<file path="src/rtl/neuron_bus_pkg.sv">
// neuron_bus_pkg
//   Shared constants and types for the neuron peripheral bus initiator.
//   - Fixed 5-bit register map of the neuron slave (zero-extended onto the 9-bit bus).
//   - Status register bit positions.
//   - FSM state encoding used by neuron_bus_master.
package neuron_bus_pkg;

  localparam int unsigned AddrWidth = 9;

  // Neuron slave register map
  localparam logic [4:0] ADDR_COEFF0 = 5'd0;
  localparam logic [4:0] ADDR_OFFSET = 5'd20;
  localparam logic [4:0] ADDR_INDATO = 5'd21;
  localparam logic [4:0] ADDR_START  = 5'd22;
  localparam logic [4:0] ADDR_RESULT = 5'd23;
  localparam logic [4:0] ADDR_STATUS = 5'd24;

  // Status register bits
  localparam int unsigned STAT_LISTO = 0;
  localparam int unsigned STAT_ERROR = 1;

  typedef enum logic [2:0] {
    StCfgWait,
    StCfgWr,
    StIdle,
    StDataWr,
    StStartWr,
    StPoll,
    StResRd,
    StOutput
  } state_e;

  // Register-map constants are 5 bits; the bus address is wider.
  function automatic logic [AddrWidth-1:0] bus_addr(input logic [4:0] a);
    return {{(AddrWidth - 5){1'b0}}, a};
  endfunction

endpackage

</file>
<file path="src/rtl/neuron_bus_poll_timer.sv">
// neuron_bus_poll_timer
//   Counts status polls for one evaluation and flags the last allowed poll.
//   Ports:
//     i_clk   - clock
//     i_rst   - synchronous active-high reset (clears count)
//     i_clear - clear count (takes priority over increment)
//     i_incr  - count one unsuccessful poll
//     o_last  - the poll being made now is poll number Terminal
module neuron_bus_poll_timer #(
  parameter int unsigned Terminal = 1023
) (
  input  logic i_clk,
  input  logic i_rst,
  input  logic i_clear,
  input  logic i_incr,
  output logic o_last
);

  localparam int unsigned CntW = $clog2(Terminal + 1);

  logic [CntW-1:0] r_count;

  always_ff @(posedge i_clk) begin
    if (i_rst || i_clear) begin
      r_count <= '0;
    end else if (i_incr && (r_count != CntW'(Terminal))) begin
      r_count <= r_count + 1'b1;
    end
  end

  // r_count holds the number of polls already made, so the current poll is the
  // final one when Terminal-1 have gone before it.
  assign o_last = (r_count == CntW'(Terminal - 1));

endmodule

</file>
<file path="src/rtl/neuron_bus_master.sv">
// neuron_bus_master
//   Bus initiator for the neuron peripheral. Loads NumCoeff coefficients plus
//   the offset from a coefficient stream, then for each input sample writes the
//   sample, writes Start, polls status, reads the result and presents it on a
//   valid/ready output stream together with an error flag.
//   Ports:
//     CLK, MasterReset             - clock, synchronous active-high reset
//     coeff_valid/ready/data       - coefficient stream (coeff 0..NumCoeff-1, then offset)
//     in_valid/ready/data          - input sample stream
//     out_valid/ready/data/error   - result stream (error = slave error bit or poll timeout)
//     cfg_done                     - full coefficient set loaded
//     write/read/address/writedata - bus strobes and address/data towards the slave
//     readdata                     - slave read data, valid in the cycle read=1
module neuron_bus_master
  import neuron_bus_pkg::*;
#(
  parameter int unsigned Width       = 32,
  parameter int unsigned NumCoeff    = 20,
  parameter int unsigned PollTimeout = 1023
) (
  input  logic                 CLK,
  input  logic                 MasterReset,
  input  logic                 coeff_valid,
  output logic                 coeff_ready,
  input  logic [Width-1:0]     coeff_data,
  input  logic                 in_valid,
  output logic                 in_ready,
  input  logic [Width-1:0]     in_data,
  output logic                 out_valid,
  input  logic                 out_ready,
  output logic [Width-1:0]     out_data,
  output logic                 out_error,
  output logic                 cfg_done,
  output logic                 write,
  output logic                 read,
  output logic [AddrWidth-1:0] address,
  output logic [Width-1:0]     writedata,
  input  logic [Width-1:0]     readdata
);

  // Index NumCoeff is the offset word, the last one of the load sequence.
  localparam logic [4:0] IdxLast = 5'(NumCoeff);

  state_e                r_state;
  logic [4:0]            r_idx;
  logic                  r_err;
  logic                  r_write;
  logic                  r_read;
  logic [AddrWidth-1:0]  r_address;
  logic [Width-1:0]      r_writedata;
  logic                  r_coeff_ready;
  logic                  r_in_ready;
  logic                  r_out_valid;
  logic [Width-1:0]      r_out_data;
  logic                  r_out_error;
  logic                  r_cfg_done;

  logic                  w_poll_clear;
  logic                  w_poll_incr;
  logic                  w_poll_last;

  assign w_poll_clear = (r_state == StStartWr);
  assign w_poll_incr  = (r_state == StPoll) && !readdata[STAT_LISTO];

  neuron_bus_poll_timer #(
    .Terminal (PollTimeout)
  ) u_poll_timer (
    .i_clk   (CLK),
    .i_rst   (MasterReset),
    .i_clear (w_poll_clear),
    .i_incr  (w_poll_incr),
    .o_last  (w_poll_last)
  );

  // All outputs are registered: each transition loads the values that the
  // destination state presents on the bus / streams.
  always_ff @(posedge CLK) begin
    if (MasterReset) begin
      r_state       <= StCfgWait;
      r_idx         <= '0;
      r_err         <= 1'b0;
      r_write       <= 1'b0;
      r_read        <= 1'b0;
      r_address     <= '0;
      r_writedata   <= '0;
      r_coeff_ready <= 1'b0;
      r_in_ready    <= 1'b0;
      r_out_valid   <= 1'b0;
      r_out_data    <= '0;
      r_out_error   <= 1'b0;
      r_cfg_done    <= 1'b0;
    end else begin
      // Bus strobes are single-cycle; only the branches below re-arm them.
      r_write     <= 1'b0;
      r_read      <= 1'b0;
      r_address   <= '0;
      r_writedata <= '0;

      case (r_state)
        StCfgWait: begin
          if (coeff_valid && r_coeff_ready) begin
            r_coeff_ready <= 1'b0;
            r_write       <= 1'b1;
            r_address     <= bus_addr(ADDR_COEFF0 + r_idx);
            r_writedata   <= coeff_data;
            r_state       <= StCfgWr;
          end else begin
            r_coeff_ready <= 1'b1;
          end
        end

        StCfgWr: begin
          if (r_idx == IdxLast) begin
            r_idx      <= '0;
            r_cfg_done <= 1'b1;
            r_in_ready <= 1'b1;
            r_state    <= StIdle;
          end else begin
            r_idx         <= r_idx + 5'd1;
            r_coeff_ready <= 1'b1;
            r_state       <= StCfgWait;
          end
        end

        StIdle: begin
          // A new coefficient set wins over a pending sample.
          if (coeff_valid && r_cfg_done) begin
            r_cfg_done <= 1'b0;
            r_idx      <= '0;
            r_in_ready <= 1'b0;
            r_state    <= StCfgWait;
          end else if (in_valid && r_in_ready) begin
            r_in_ready  <= 1'b0;
            r_write     <= 1'b1;
            r_address   <= bus_addr(ADDR_INDATO);
            r_writedata <= in_data;
            r_state     <= StDataWr;
          end else begin
            r_in_ready <= r_cfg_done;
          end
        end

        StDataWr: begin
          r_write     <= 1'b1;
          r_address   <= bus_addr(ADDR_START);
          r_writedata <= Width'(1);
          r_state     <= StStartWr;
        end

        StStartWr: begin
          r_read    <= 1'b1;
          r_address <= bus_addr(ADDR_STATUS);
          r_state   <= StPoll;
        end

        StPoll: begin
          if (readdata[STAT_LISTO]) begin
            r_err     <= readdata[STAT_ERROR];
            r_read    <= 1'b1;
            r_address <= bus_addr(ADDR_RESULT);
            r_state   <= StResRd;
          end else if (w_poll_last) begin
            r_out_valid <= 1'b1;
            r_out_data  <= '0;
            r_out_error <= 1'b1;
            r_state     <= StOutput;
          end else begin
            r_read    <= 1'b1;
            r_address <= bus_addr(ADDR_STATUS);
          end
        end

        StResRd: begin
          r_out_valid <= 1'b1;
          r_out_data  <= readdata;
          r_out_error <= r_err;
          r_state     <= StOutput;
        end

        StOutput: begin
          if (out_ready) begin
            r_out_valid <= 1'b0;
            r_out_data  <= '0;
            r_out_error <= 1'b0;
            r_in_ready  <= r_cfg_done;
            r_state     <= StIdle;
          end
        end

        default: begin
          r_state <= StCfgWait;
        end
      endcase
    end
  end

  assign write       = r_write;
  assign read        = r_read;
  assign address     = r_address;
  assign writedata   = r_writedata;
  assign coeff_ready = r_coeff_ready;
  assign in_ready    = r_in_ready;
  assign out_valid   = r_out_valid;
  assign out_data    = r_out_data;
  assign out_error   = r_out_error;
  assign cfg_done    = r_cfg_done;

endmodule

</file>
<file path="config.mk">
export PLATFORM = ihp-sg13g2
export DESIGN_NAME = neuron_bus_master
export DESIGN_NICKNAME = d
export VERILOG_FILES = /design/src/rtl/neuron_bus_pkg.sv /design/src/rtl/neuron_bus_poll_timer.sv /design/src/rtl/neuron_bus_master.sv
export SDC_FILE = /design/constraint.sdc
export NUM_CORES = 1
export LEC_CHECK = 0
export BUFFER_PORTS_ARGS = -buffer_cell sg13g2_buf_4
export CAP_MARGIN = 20
export CORE_ASPECT_RATIO = 0.8
export CORE_MARGIN = 25
export CORE_UTILIZATION = 46
export CTS_CLUSTER_DIAMETER = 50
export DETAILED_ROUTE_END_ITERATION = 8
export PLACE_DENSITY_LB_ADDON = 0.12
export RECOVER_POWER = 50
export SLEW_MARGIN = 20
export SYNTH_ARGS = -nofsm -noshare
export SYNTH_HDL_FRONTEND = slang
export SYNTH_HIERARCHICAL = 1
export SYNTH_SLANG_ARGS = --single-unit
</file>
<file path="constraint.sdc">
create_clock -name CLK -period 1.5 [get_ports CLK]
set_input_delay 0.3 -clock CLK [delete_from_list [all_inputs] [get_ports CLK]]
set_output_delay 0.3 -clock CLK [all_outputs]
set_load 0.005 [all_outputs]
</file>
After elaboration in Yosys (flattened, before gate mapping)
Cells that the tools add are included.
Storage, ports and cells
  register bits: 99
  input bits: 101
  output and inout bits: 80
  logic and storage cells: 101
Operators by class
  $add $sub $neg: 2
  eq/ne operators: 19
  muxes and demuxes: 47
  reduce and logical (&&, ||, !) cells: 19
Operator list (count)
  $mux 32: 6
  $pmux 32 s3: 2
  $mux 5: 7
  $pmux 5 s5: 1
  $pmux 3 s8: 1
  $mux 3: 6
  $mux 1: 15
  $eq 3x3->1 const B: 4
  $ne 2x2->1 const B: 6
  $pmux 1 s3: 4
  $add 10x1->10 const B: 1
  $eq 10x10->1 const B: 1
  $ne 10x10->1 const B: 1
  $pmux 5 s2: 1
  $reduce_and 4->1: 2
  $eq 3x2->1 const B: 2
  $pmux 1 s2: 3
  $reduce_and 2->1: 3
  $reduce_and 3->1: 2
  $reduce_bool 3->1: 2
  $add 5x1->5 const B: 1
  $eq 5x5->1 const B: 1
  $logic_and 1x1->1: 5
  $reduce_bool 2->1: 2
  8 further kinds: 8

Logic depth before layout (Yosys ltp)
Gate-level depths: netlist (run 1).
  depth in word-level cells: 4
  gate-level depth with buffers: 8
  depth with buffers taken out: 6

By module
The synthesis (run 1) kept the hierarchy.
Modules (own cells, without submodules)
  neuron_bus_master: times used 1, cells each 406, area an instance 7203.7 um2, sequential area each 4164.0 um2
  neuron_bus_poll_timer: times used 1, cells each 57, area an instance 921.7 um2, sequential area each 489.9 um2

Worst setup path before layout (run 1)
OpenSTA, ideal clock, no wires.
  path type: register to register
  from: register u_poll_timer.r_count[5]
  to: register r_out_data[25] (netlist: out_data[25])
  library setup time: 0.126 ns
  arrival time: 1.353 ns
  data required time: 1.374 ns
  slack: 0.021 ns
  cell stages (with the launch flop): 9
  path buffers: 2
  period minus slack after synthesis: 1.479 ns
  cell sequence: dfrbpq_1 nand4_1 nor4_1 nor2b_1 a22oi_1 buf_1 buf_1 o21ai_1 a21oi_1
Between the ends
  longest elaborated chain between the ends: 3
Ends and longest elaborated chain
  from (decl): RTL line neuron_bus_poll_timer.sv:21  | logic [CntW-1:0] r_count;
  from (signal assigned): RTL line neuron_bus_poll_timer.sv:27  | r_count <= r_count + 1'b1;
  $eq 10x10->1: RTL line neuron_bus_poll_timer.sv:33  | assign o_last = (r_count == CntW'(Terminal - 1));
  named net w_poll_last: RTL line neuron_bus_master.sv:60  | logic w_poll_last;
  $ne 2x1->1 (no line)
  $reduce_and 4->1 (no line)
  to (signal assigned): RTL line neuron_bus_master.sv:175  | r_out_data <= readdata;
  to (decl): RTL line neuron_bus_master.sv:54  | logic [Width-1:0] r_out_data;
The timed path passes the listed nets, and every way through them passes these cells.
A chain may end at the register's enable or synchronous reset.

Worst setup path after layout (run 1)
  from: register r_state[2]
  to: register r_writedata[16] (netlist: writedata[16])
Between the ends
  longest elaborated chain between the ends: 2
  elaborated cells between the ends (all ways): 4
  classes of those cells: eq/ne: 2; mux: 1; reduce/logical: 1
Ends and longest elaborated chain
  from (decl): RTL line neuron_bus_master.sv:44  | state_e r_state;
  from (signal assigned): RTL line neuron_bus_master.sv:79  | r_state <= StCfgWait;
  from (signal assigned): RTL line neuron_bus_master.sv:106  | r_state <= StCfgWr;
  from (signal assigned): RTL line neuron_bus_master.sv:117  | r_state <= StIdle;
  $eq 3x2->1 / $logic_not 3->1 (equally long branches): RTL line neuron_bus_master.sv:99  | case (r_state)
  $pmux 32 s3 (*): RTL line neuron_bus_master.sv:99
  to (signal assigned): RTL line neuron_bus_master.sv:105  | r_writedata <= coeff_data;
  to (signal assigned): RTL line neuron_bus_master.sv:136  | r_writedata <= in_data;
  to (signal assigned): RTL line neuron_bus_master.sv:146  | r_writedata <= Width'(1);
  to (decl): RTL line neuron_bus_master.sv:50  | logic [Width-1:0] r_writedata;
Mark *: on every way between the ends. The rest lies on a longest branch, timed or not.

==> results of run 1 <==
[cell families (layout without fill, tap and decap cells)]
family / after synthesis / count (layout) / synth area share
mux: 1 / 1 / 0.00223
buf+inv: 49 / 263 / 0.0531
other cells: 3 / 99 / 0.00268
simple gates: 167 / 167 / 0.192
compound gates: 148 / 148 / 0.177
flops: 95 / 95 / 0.573
[state kept, by name, indices dropped and copies added (netlist names)]
signal and cells:
cfg_done 1, out_data 32, address 5, coeff_ready 1
out_valid 1, r_err 1, r_state 3, in_ready 1
u_poll_timer/r_count 10, writedata 32, r_idx 5, out_error 1
write 1, read 1
[power groups by stage]
stage	registers [mW]	clock network, mW	logic [mW]
6_report	3.75	2.35	1.26
3_3_place_gp	3.79	0	1.22
5_1_grt	3.76	2.47	1.38
3_5_place_dp	3.79	0	1.25
2_1_floorplan	3.76	0	0.737
4_1_cts	3.76	2.38	1.26
[cell type report]
cell class | instances | area (sq um)
fill | 822 | 5150
sequential | 95 | 4650
multi-input combinational | 316 | 3040
timing repair buffer | 236 | 2960
clock buffer | 17 | 749
tie | 99 | 719
inverter | 9 | 50.8
clock inverter | 1 | 5.44
[final timing paths]
| path | end | from | slack, ns |
|---|---|---|---|
| setup / recovery | writedata[16]$_SDFF_PP0_ | r_state[2]$_SDFFE_PP0P_ | 0.10 |
| hold / removal | out_data[4]$_SDFFE_PP0P_ | readdata[4] | 0.17 |
| setup reg to reg | writedata[16]$_SDFF_PP0_ | r_state[2]$_SDFFE_PP0P_ | 0.10 |
| hold reg to reg | out_data[22]$_SDFFE_PP0P_ | out_data[22]$_SDFFE_PP0P_ | 0.30 |
[timing repair]
action | in CTS | in global routing
setup buffers | 1 | 1
gates resized for setup | 0 | 7
pin swaps | 1 | 2
endpoints found under the setup margin | 15 | 36
[worst max-delay path, stage by stage (launching register included)]
cell      delay [ns]
dfrbpq_1        0.18
buf_1           0.15
buf_1           0.14
nor4_2          0.20
buf_1           0.22
buf_1           0.20
a22oi_1         0.13
nor2_2          0.07
[cells in the final DEF, fill, tap and decap left out, types with 6 or more instances in the layout]
cell | netlist | final
a221oi_1 | 7 | 7
tiehi | 2 | 95
nor2_2 | 29 | 30
or3_1 | 7 | 7
buf_16 | 0 | 16
dfrbpq_1 | 95 | 95
buf_2 | 5 | 8
buf_1 | 30 | 58
inv_1 | 8 | 9
a22oi_1 | 33 | 33
nand2_1 | 42 | 42
nand2b_1 | 6 | 6
o21ai_1 | 46 | 46
buf_4 | 0 | 103
nor3_1 | 13 | 13
dlygate4sd2_1 | 0 | 67
and2_1 | 7 | 7
a21oi_1 | 62 | 62
nor2_1 | 23 | 22
nor2b_1 | 10 | 9
[metal layers]
metal	up-vias	wire length, um
Metal5	-	7
Metal4	3	147
Metal3	44	8700
Metal2	1829	11700
Metal1	2218	-
==> key figures, run 1 <==
Status
  – Status: complete, but fails checks
  – Failing checks: max-fanout violations

CTS
  – Clock transition at path regs: 0.03 ns
  – Inserted Clock Buffers: 17
  – Root buf cell: buf_8
  – CTS tree: done
  – Clock Tree Buf Depth: 2
  – Hold-fix buffers, CTS: 0
  – Skew-Pair Late Insertion Delay: 0.30 ns
  – Clock Sinks: 95
  – H-Tree Depth: 4

Timing
  – Tmin final: 1.40 ns
  – F_max: 0.714 GHz
  – Final setup vio count: 0
  – Final period util: 0.933
  – Hold Vio Cnt, Final: 0
  – Worst Max-Slew Pin Slew: 0.327 ns
  – Clk_skew: 0.00990 ns
  – Max-slew headroom at the worst pin: 0.870
  – Final Max Slew Viols: 0
  – Final hold slack: 0.174 ns
  – RSZ-0062 raised after global routing: no
  – TNS Setup: 0 ns
  – Post-route setup slack: 0.100 ns
  – Max-fanout violation count: 1

Cells and area
  – Antenna Diode Count: 0
  – Share of cells above drive strength 1: 0.215
  – Final std cells w/o fill: 773
  – Layout net count: 875
  – Final instance area: 12200 sq um
  – Fin util: 0.703
  – Area delta synth->final: 49.8%

Yosys
  – Distinct cells, synth: 31
  – Mapped Cells: 463
  – Yosys warns: 4
  – Synth area leader: dfrbpq_1
  – Post-synth top flop: dfrbpq_1
  – Post-synth top area share: 0.573
  – Seq/Total Area, Yosys: 0.573
  – Yosys reg bits: 95
  – Commonest cells in the netlist: dfrbpq_1 (95), a21oi_1 (62), o21ai_1 (46)
  – Post-Syn Area per Cell: 17.6 sq um
  – Ranking of synthesized cells by area: dfrbpq_1 (57%), a21oi_1 (6.9%), o21ai_1 (5.1%), a22oi_1 (4.4%), nor2_2 (3.9%)
  – Netlist area before placement: 8130 sq um
  – Cell with the most instances after synthesis: dfrbpq_1

Placed design
  – Cells after DPL: 753
  – Gpl congestion: 0.589
  – DP Worst Slack: -0.0356 ns
  – Post-DP HPWL: 16.8 mm
  – Port buffer count: 176
  – Area after DPL: 11400 sq um

GRT
  – Initial antenna violation count: 0
  – Metal2 usage: 0.206
  – Vias in the first global route: 4317
  – Busiest grt layer: Metal2
  – First-pass GRT wire length: 30.6 mm
  – All-Layer GR Usage: 0.0809
  – Metal4 Resource Use GR: 0
  – Pin count of the biggest net entering global routing: 17
  – Final global-route overflow total: 0
  – Metal3 GRT Util: 0.126

Power and ir drop
  – Seq pwr share: 0.510
  – Power per standard cell area: 604 nW/um^2
  – Switching share of power: 0.211
  – Combinational share of power: 0.171
  – Pint: 5.80 mW
  – Worst vdd ir: 13.0 mV
  – Pwr Total: 7.35 mW
  – NetSw: 1.55 mW
  – Clk pwr share: 0.319
  – Leak pwr: 402 nW

Die
  – Boundary pin count: 181
  – Tap cells: 0
  – Die Y: 169 um
  – Die X: 199 um
  – Die area: 33500 sq um
  – # rows: 31
  – Initial Utilization: 0.469
  – Core area: 17300 sq um

Route
  – Detail Route Antenna Nets: 0
  – Post-route DRC: 0
  – Drt total wl: 20.6 mm
  – Initial DRC count: 238
  – Vias/cell: 5.30
  – DR WL/cell: 26.6 um
  – Via Count: 4094
  – Router iterations before antenna repair: 4

Worst setup path
  – Worst Path Max Fanout: 8
  – Crit path DAT: 1.57 ns
  – Worst EP required: 1.67 ns
  – Startpoint types: register
  – Critical path class: reg2reg
  – R2r worst-path depth: 7
  – Critical Path Sink Type: register

Min path
  – Hold path depth: 3
  – HP Class: in2reg

Flow run
  – MaxCap Viol Count: 0
No activity file was read; power rests on OpenSTA's default activity.
==> run 2: changes to the inputs <==
- CORE_UTILIZATION: 46 -> 54
- clock period: 1.5 -> 1.8 ns (I/O delays scaled with it)
==> key figures, run 2 (synthesized netlist as in run 1, its figures left out) <==
CTS
  – Clock transition at path regs: 0.04 ns (about the same)
  – Root buf cell: buf_4
  – Hold-fix buffers, CTS: 0 (unchanged)
  – CTS tree: done
  – Clock Tree Buf Depth: 2 (unchanged)
  – Clock Sinks: 95 (unchanged)
  – H-Tree Depth: 4 (unchanged)
  – Skew-Pair Late Insertion Delay: 0.33 ns (+0.03 ns)
  – Inserted Clock Buffers: 17 (unchanged)

Die
  – Core area: 14400 sq um (-17%)
  – # rows: 28 (-9.7%)
  – Die Y: 160 um (-5.4%)
  – Initial Utilization: 0.563 (+0.0942)
  – Die area: 29900 sq um (-11%)
  – Tap cells: 0 (unchanged)
  – Boundary pin count: 181 (unchanged)
  – Die X: 187 um (-5.8%)

Timing
  – Hold Vio Cnt, Final: 0 (unchanged)
  – Clk_skew: 0.00477 ns (-0.00513 ns)
  – TNS Setup: 0 ns (unchanged)
  – Final Max Slew Viols: 0 (unchanged)
  – Worst Max-Slew Pin Slew: 0.332 ns (+0.00487 ns)
  – Final period util: 0.896 (-0.0375)
  – Max-slew headroom at the worst pin: 0.868 (-0.00194)
  – F_max: 0.620 GHz (-13%)
  – Tmin final: 1.61 ns (+0.212 ns)
  – RSZ-0062 raised after global routing: no
  – Final setup vio count: 0 (unchanged)
  – Post-route setup slack: 0.188 ns (+0.0875 ns)
  – Max-fanout violation count: 1 (unchanged)

GRT
  – Pin count of the biggest net entering global routing: 17 (unchanged)
  – Vias in the first global route: 4368 (+1.2%)
  – Final global-route overflow total: 0 (unchanged)
  – Initial antenna violation count: 0 (unchanged)
  – Busiest grt layer: Metal2
  – Metal3 GRT Util: 0.141 (+0.0153)
  – Metal4 Resource Use GR: 0.00176 (+0.00176)
  – Metal2 usage: 0.245 (+0.0382)
  – First-pass GRT wire length: 31.7 mm (+3.6%)
  – All-Layer GR Usage: 0.0944 (+0.0135)

Cells and area
  – Share of cells above drive strength 1: 0.202 (-0.0127)
  – Layout net count: 869 (-0.69%)
  – FILL cells: 590 (-28%)
  – Antenna Diode Count: 0 (unchanged)
  – Most common cell after layout, fill and taps aside: buf_4
  – Most frequent cells in the layout: buf_4 (102), dfrbpq_1 (95), tiehi (95), buf_1 (69), a21oi_1 (62)
  – Area delta synth->final: 43.5%

Worst setup path
  – Critical-path top delay cell: nor4_1
  – Critical Path Sink Type: register
  – R2r setup slk: 0.19 ns (+0.09 ns)
  – CP most frequent cell: buf_1
  – Crit path DAT: 1.82 ns (+0.25 ns)
  – Worst Path Max Fanout: 8 (unchanged)
  – Worst EP required: 2.01 ns (+0.34 ns)
  – CP cell instances: buf_1 -> inv_2 -> nor4_1 -> buf_1 -> buf_1 -> a22oi_1 -> nor2_2
  – Slowest stage delay, CP: 0.32 ns (+0.10 ns)
  – Startpoint types: register
  – Critical path class: reg2reg

Power and ir drop
  – Power per standard cell area: 457 nW/um^2 (-24%)
  – NetSw: 1.19 mW (-23%)
  – Clk pwr share: 0.221 (-0.098)
  – Switching share of power: 0.223 (+0.0123)
  – Worst vdd ir: 12.7 mV (-2.1%)
  – Pint: 4.14 mW (-29%)
  – Leak pwr: 250 nW (-38%)
  – Combinational share of power: 0.192 (+0.021)
  – Seq pwr share: 0.586 (+0.076)

Route
  – Drt total wl: 21.5 mm (+4.7%)
  – Initial DRC count: 303 (+27%)
  – Post-route DRC: 0 (unchanged)
  – DR WL/cell: 28.1 um (+5.5%)
  – Router iterations before antenna repair: 5 (+1)
  – Vias/cell: 5.71 (+7.9%)
  – Via Count: 4383 (+7.1%)
  – Detail Route Antenna Nets: 0 (unchanged)

Placed design
  – Post-DP HPWL: 17.9 mm (+6.4%)
  – DP Worst Slack: 0.182 ns (+0.217 ns)
  – Gpl congestion: 0.579 (-1.6%)
  – Port buffer count: 176 (unchanged)

Status
  – Status: complete, but fails checks
  – Failing checks: max-fanout violations

Min path
  – HP Class: in2reg

Flow run
  – MaxCap Viol Count: 0 (unchanged)
==> run 2: stage by stage <==
step / area [sq um] / util / power, mW / std cells / hold WS, ns
2_1_floorplan: 8820 / - / 3.75 / 559 / 0.272
3_3_place_gp: 11400 / 0.788 / 4.14 / 746 / 0.284
3_5_place_dp: 11400 / 0.788 / 4.20 / 746 / 0.300
4_1_cts: 11800 / 0.816 / 5.37 / 764 / 0.183
5_1_grt: 11700 / 0.808 / 5.53 / 767 / 0.165
6_report: 11700 / 0.808 / 5.32 / 767 / 0.194
==> run 2: path summary, 6_finish.rpt <==
kind	end	cells after the start	startpoint
setup / recovery	writedata[4]$_SDFF_PP0_	7	r_state[1]$_SDFFE_PP0P_
hold / removal	r_state[1]$_SDFFE_PP0P_	2	MasterReset
setup reg to reg	writedata[4]$_SDFF_PP0_	7	r_state[1]$_SDFFE_PP0P_
hold reg to reg	out_data[3]$_SDFFE_PP0P_	2	out_data[3]$_SDFFE_PP0P_
==> run 2: routing by layer <==
layer | share of wire | wire (um)
Metal5 | 0.00088 | 19
Metal4 | 0.038 | 810
Metal3 | 0.43 | 9170
Metal2 | 0.54 | 11500
==> run 2: final cells by class <==
class,count,area (sq um),area share
Sequential cell,95,4650,0.399
Timing Repair Buffer,230,2820,0.242
Clock buffer,17,392,0.0336
Multi-Input combinational cell,316,3020,0.259
Clock inverter,1,5.44,0.000467
Inverter,9,50.8,0.00436
Tie cell,99,719,0.0616
==> run 2: power groups by stage <==
stage / Combinational (mW) / Clock [mW] / Sequential, mW
floorplan: 0.614 / 0 / 3.14
global placement: 0.990 / 0 / 3.15
detailed placement: 1.03 / 0 / 3.16
CTS: 1.04 / 1.20 / 3.13
global route: 1.12 / 1.28 / 3.13
finish: 1.02 / 1.18 / 3.12
==> run 2: what timing repair did <==
action,in CTS,in global routing
gates resized for setup,0,1
setup buffers,0,3
endpoints found under the setup margin,0,18
hold endpoints to repair,0,0
==> run 2: worst max-delay path: cells and delay by family (launching register included) <==
family | cells | cell delay, ns
simple gates | 2 | 0.38
buf+inv | 4 | 0.72
compound gates | 1 | 0.15
flops | 1 | 0.25
==> run 3: changes to the inputs <==
- REMOVE_ABC_BUFFERS: default -> 1
==> key figures, run 3 (synthesized netlist as in run 1, its figures left out) <==
Status
  – Status: complete, but fails checks
  – Failing checks: max-fanout violations

Worst setup path
  – Critical-path top delay cell: nor4_1
  – Setup crit end: out_data[7]$_SDFFE_PP0P_
  – Critical Path Sink Type: register
  – CP most frequent cell: buf_1
  – Worst setup path start: u_poll_timer/r_count[5]$_SDFFE_PP0P_
  – CP cell instances: nand4_1 -> nor4_1 -> nor2b_1 -> a22oi_1 -> buf_1 -> buf_1 -> o21ai_1 -> a21oi_1
  – Worst r2r src: u_poll_timer/r_count[5]$_SDFFE_PP0P_
  – R2r setup slk: 0.15 ns (-0.04 ns)
  – Worst EP required: 2.01 ns (about the same)
  – Slowest stage delay, CP: 0.23 ns (-0.09 ns)
  – R2r worst-path depth: 8 (+1)
  – R2r endpoint: out_data[7]$_SDFFE_PP0P_
  – Worst Path Max Fanout: 8 (unchanged)
  – Critical path class: reg2reg
  – Crit path DAT: 1.86 ns (+0.04 ns)
  – Startpoint types: register

Power and ir drop
  – Leak pwr: 257 nW (+2.9%)
  – Switching share of power: 0.221 (-0.00226)
  – Power per standard cell area: 456 nW/um^2 (-0.19%)
  – Combinational share of power: 0.194 (+0.002)
  – Worst vdd ir: 5.51 mV (-57%)
  – Pwr Total: 5.34 mW (+0.26%)
  – Pint: 4.16 mW (+0.55%)
  – Clk pwr share: 0.221 (about the same)
  – NetSw: 1.18 mW (-0.75%)
  – Seq pwr share: 0.585 (about the same)

Timing
  – RSZ-0062 raised after global routing: no
  – Final setup vio count: 0 (unchanged)
  – Post-route setup slack: 0.149 ns (-0.0382 ns)
  – Worst Max-Slew Pin Slew: 0.469 ns (+0.137 ns)
  – Max-fanout violation count: 1 (unchanged)
  – Final period util: 0.917 (+0.0212)
  – Tmin final: 1.65 ns (+0.0382 ns)
  – Hold Vio Cnt, Final: 0 (unchanged)
  – F_max: 0.606 GHz (-2.3%)
  – Clk_skew: 0.0129 ns (+0.00811 ns)
  – Final Max Slew Viols: 0 (unchanged)
  – Max-slew headroom at the worst pin: 0.813 (-0.0548)

CTS
  – Clock Sinks: 95 (unchanged)
  – Clock transition at path regs: 0.04 ns (about the same)
  – Inserted Clock Buffers: 17 (unchanged)
  – CTS resizes: 0 (unchanged)
  – CTS tree: done
  – H-Tree Depth: 4 (unchanged)
  – Hold-fix buffers, CTS: 0 (unchanged)
  – Clock Tree Buf Depth: 2 (unchanged)
  – Skew-Pair Late Insertion Delay: 0.34 ns (about the same)
  – Root buf cell: buf_4

Route
  – Vias/cell: 5.45 (-4.6%)
  – DR WL/cell: 27.6 um (-1.7%)
  – Post-route DRC: 0 (unchanged)
  – Detail Route Antenna Nets: 0 (unchanged)
  – Initial DRC count: 308 (+1.7%)
  – Drt total wl: 21.1 mm (-2.0%)
  – Via Count: 4169 (-4.9%)
  – Router iterations before antenna repair: 4 (-1)

GRT
  – Pin count of the biggest net entering global routing: 17 (unchanged)
  – Vias in the first global route: 4292 (-1.7%)
  – First-pass GRT wire length: 31.5 mm (-0.82%)
  – Initial antenna violation count: 0 (unchanged)
  – Final global-route overflow total: 0 (unchanged)
  – All-Layer GR Usage: 0.0938 (-0.000591)

Placed design
  – Gpl congestion: 0.585 (+1.1%)
  – Area after DPL: 11400 sq um (+0.37%)
  – DP Worst Slack: 0.202 ns (+0.0198 ns)
  – Port buffer count: 176 (unchanged)
  – Post-DP HPWL: 17.8 mm (about the same)
  – Cells after DPL: 745 (-0.13%)

Cells and area
  – FILL cells: 546 (-7.5%)
  – Final std cells w/o fill: 765 (-0.26%)
  – Area delta synth->final: 44.1%
  – Most frequent cells in the layout: buf_4 (103), dfrbpq_1 (95), tiehi (95), a21oi_1 (62), dlygate4sd2_1 (61)
  – Antenna Diode Count: 0 (unchanged)
  – Share of cells above drive strength 1: 0.207 (+0.00445)
  – Most common cell after layout, fill and taps aside: buf_4
  – Final instance area: 11700 sq um (+0.45%)
  – Layout net count: 867 (-0.23%)
  – Fin util: 0.812 (+0.00365)

Min path
  – HP Class: in2reg

Die
  – Tap cells: 0 (unchanged)
  – Core area: 14400 sq um (unchanged)
  – Die Y: 160 um (unchanged)
  – # rows: 28 (unchanged)
  – Die X: 187 um (unchanged)
  – Initial Utilization: 0.563 (unchanged)
  – Boundary pin count: 181 (unchanged)
  – Die area: 29900 sq um (unchanged)

Flow run
  – MaxCap Viol Count: 0 (unchanged)
[run 3: cell type report]
class	instances	area [sq um]	area share
Sequential cell	95	4650	0.397
Multi-Input combinational cell	316	3020	0.257
Timing Repair Buffer	228	2880	0.246
Tie cell	99	719	0.0613
Clock buffer	17	392	0.0335
Inverter	9	49.0	0.00418
Clock inverter	1	5.44	0.000465
[run 3: worst min path at each step]
| stage | from | endpoint | slack, ns | cells past startpoint |
|---|---|---|---|---|
| global placement | u_poll_timer/r_count[8]$_SDFFE_PP0P_ | u_poll_timer/r_count[8]$_SDFFE_PP0P_ | 0.28 | 2 |
| floorplan | u_poll_timer/r_count[8]$_SDFFE_PP0P_ | u_poll_timer/r_count[8]$_SDFFE_PP0P_ | 0.27 | 2 |
| CTS | readdata[28] | out_data[28]$_SDFFE_PP0P_ | 0.18 | 3 |
| global route | readdata[21] | out_data[21]$_SDFFE_PP0P_ | 0.17 | 3 |
| finish | readdata[21] | out_data[21]$_SDFFE_PP0P_ | 0.20 | 3 |
| detailed placement | out_data[5]$_SDFFE_PP0P_ | out_data[5]$_SDFFE_PP0P_ | 0.30 | 2 |
[run 3: metrics by stage]
stage / TNS [ns] / hold slack [ns]
global route: 0 / 0.171
detailed placement: 0 / 0.297
CTS: 0 / 0.185
finish: 0 / 0.196
floorplan: -0.0124 / 0.272
global placement: 0 / 0.283
[run 3: layer usage]
layer	global-route usage	vias to the layer above	routed length [um]	part of all wire
Metal5	0	-	34	0.0016
Metal4	0.00103	2	491	0.023
Metal3	0.150	107	9380	0.44
Metal2	0.232	1855	11200	0.53
Metal1	-	2205	-	-
[run 3: power groups by stage]
stage	clock network, mW	logic [mW]	registers (mW)
after floorplan	0	0.474	3.18
after global placement	0	1.01	3.16
after detailed placement	0	1.04	3.16
after CTS	1.20	1.05	3.13
after global routing	1.28	1.14	3.13
final	1.18	1.04	3.12
[run 3: timing repair]
item,4_1_cts,5_1_grt
setup buffers,0,2
setup endpoints to repair,0,2
endpoints found under the hold margin,0,0
[run 3: critical path: cells and delay by family, from the launching register on]
family | cells | cell delay, ns
AND/OR/NAND/NOR | 3 | 0.66
AO/OA/AOI/OAI | 3 | 0.37
buffers and inverters | 2 | 0.28
flip-flops | 1 | 0.22
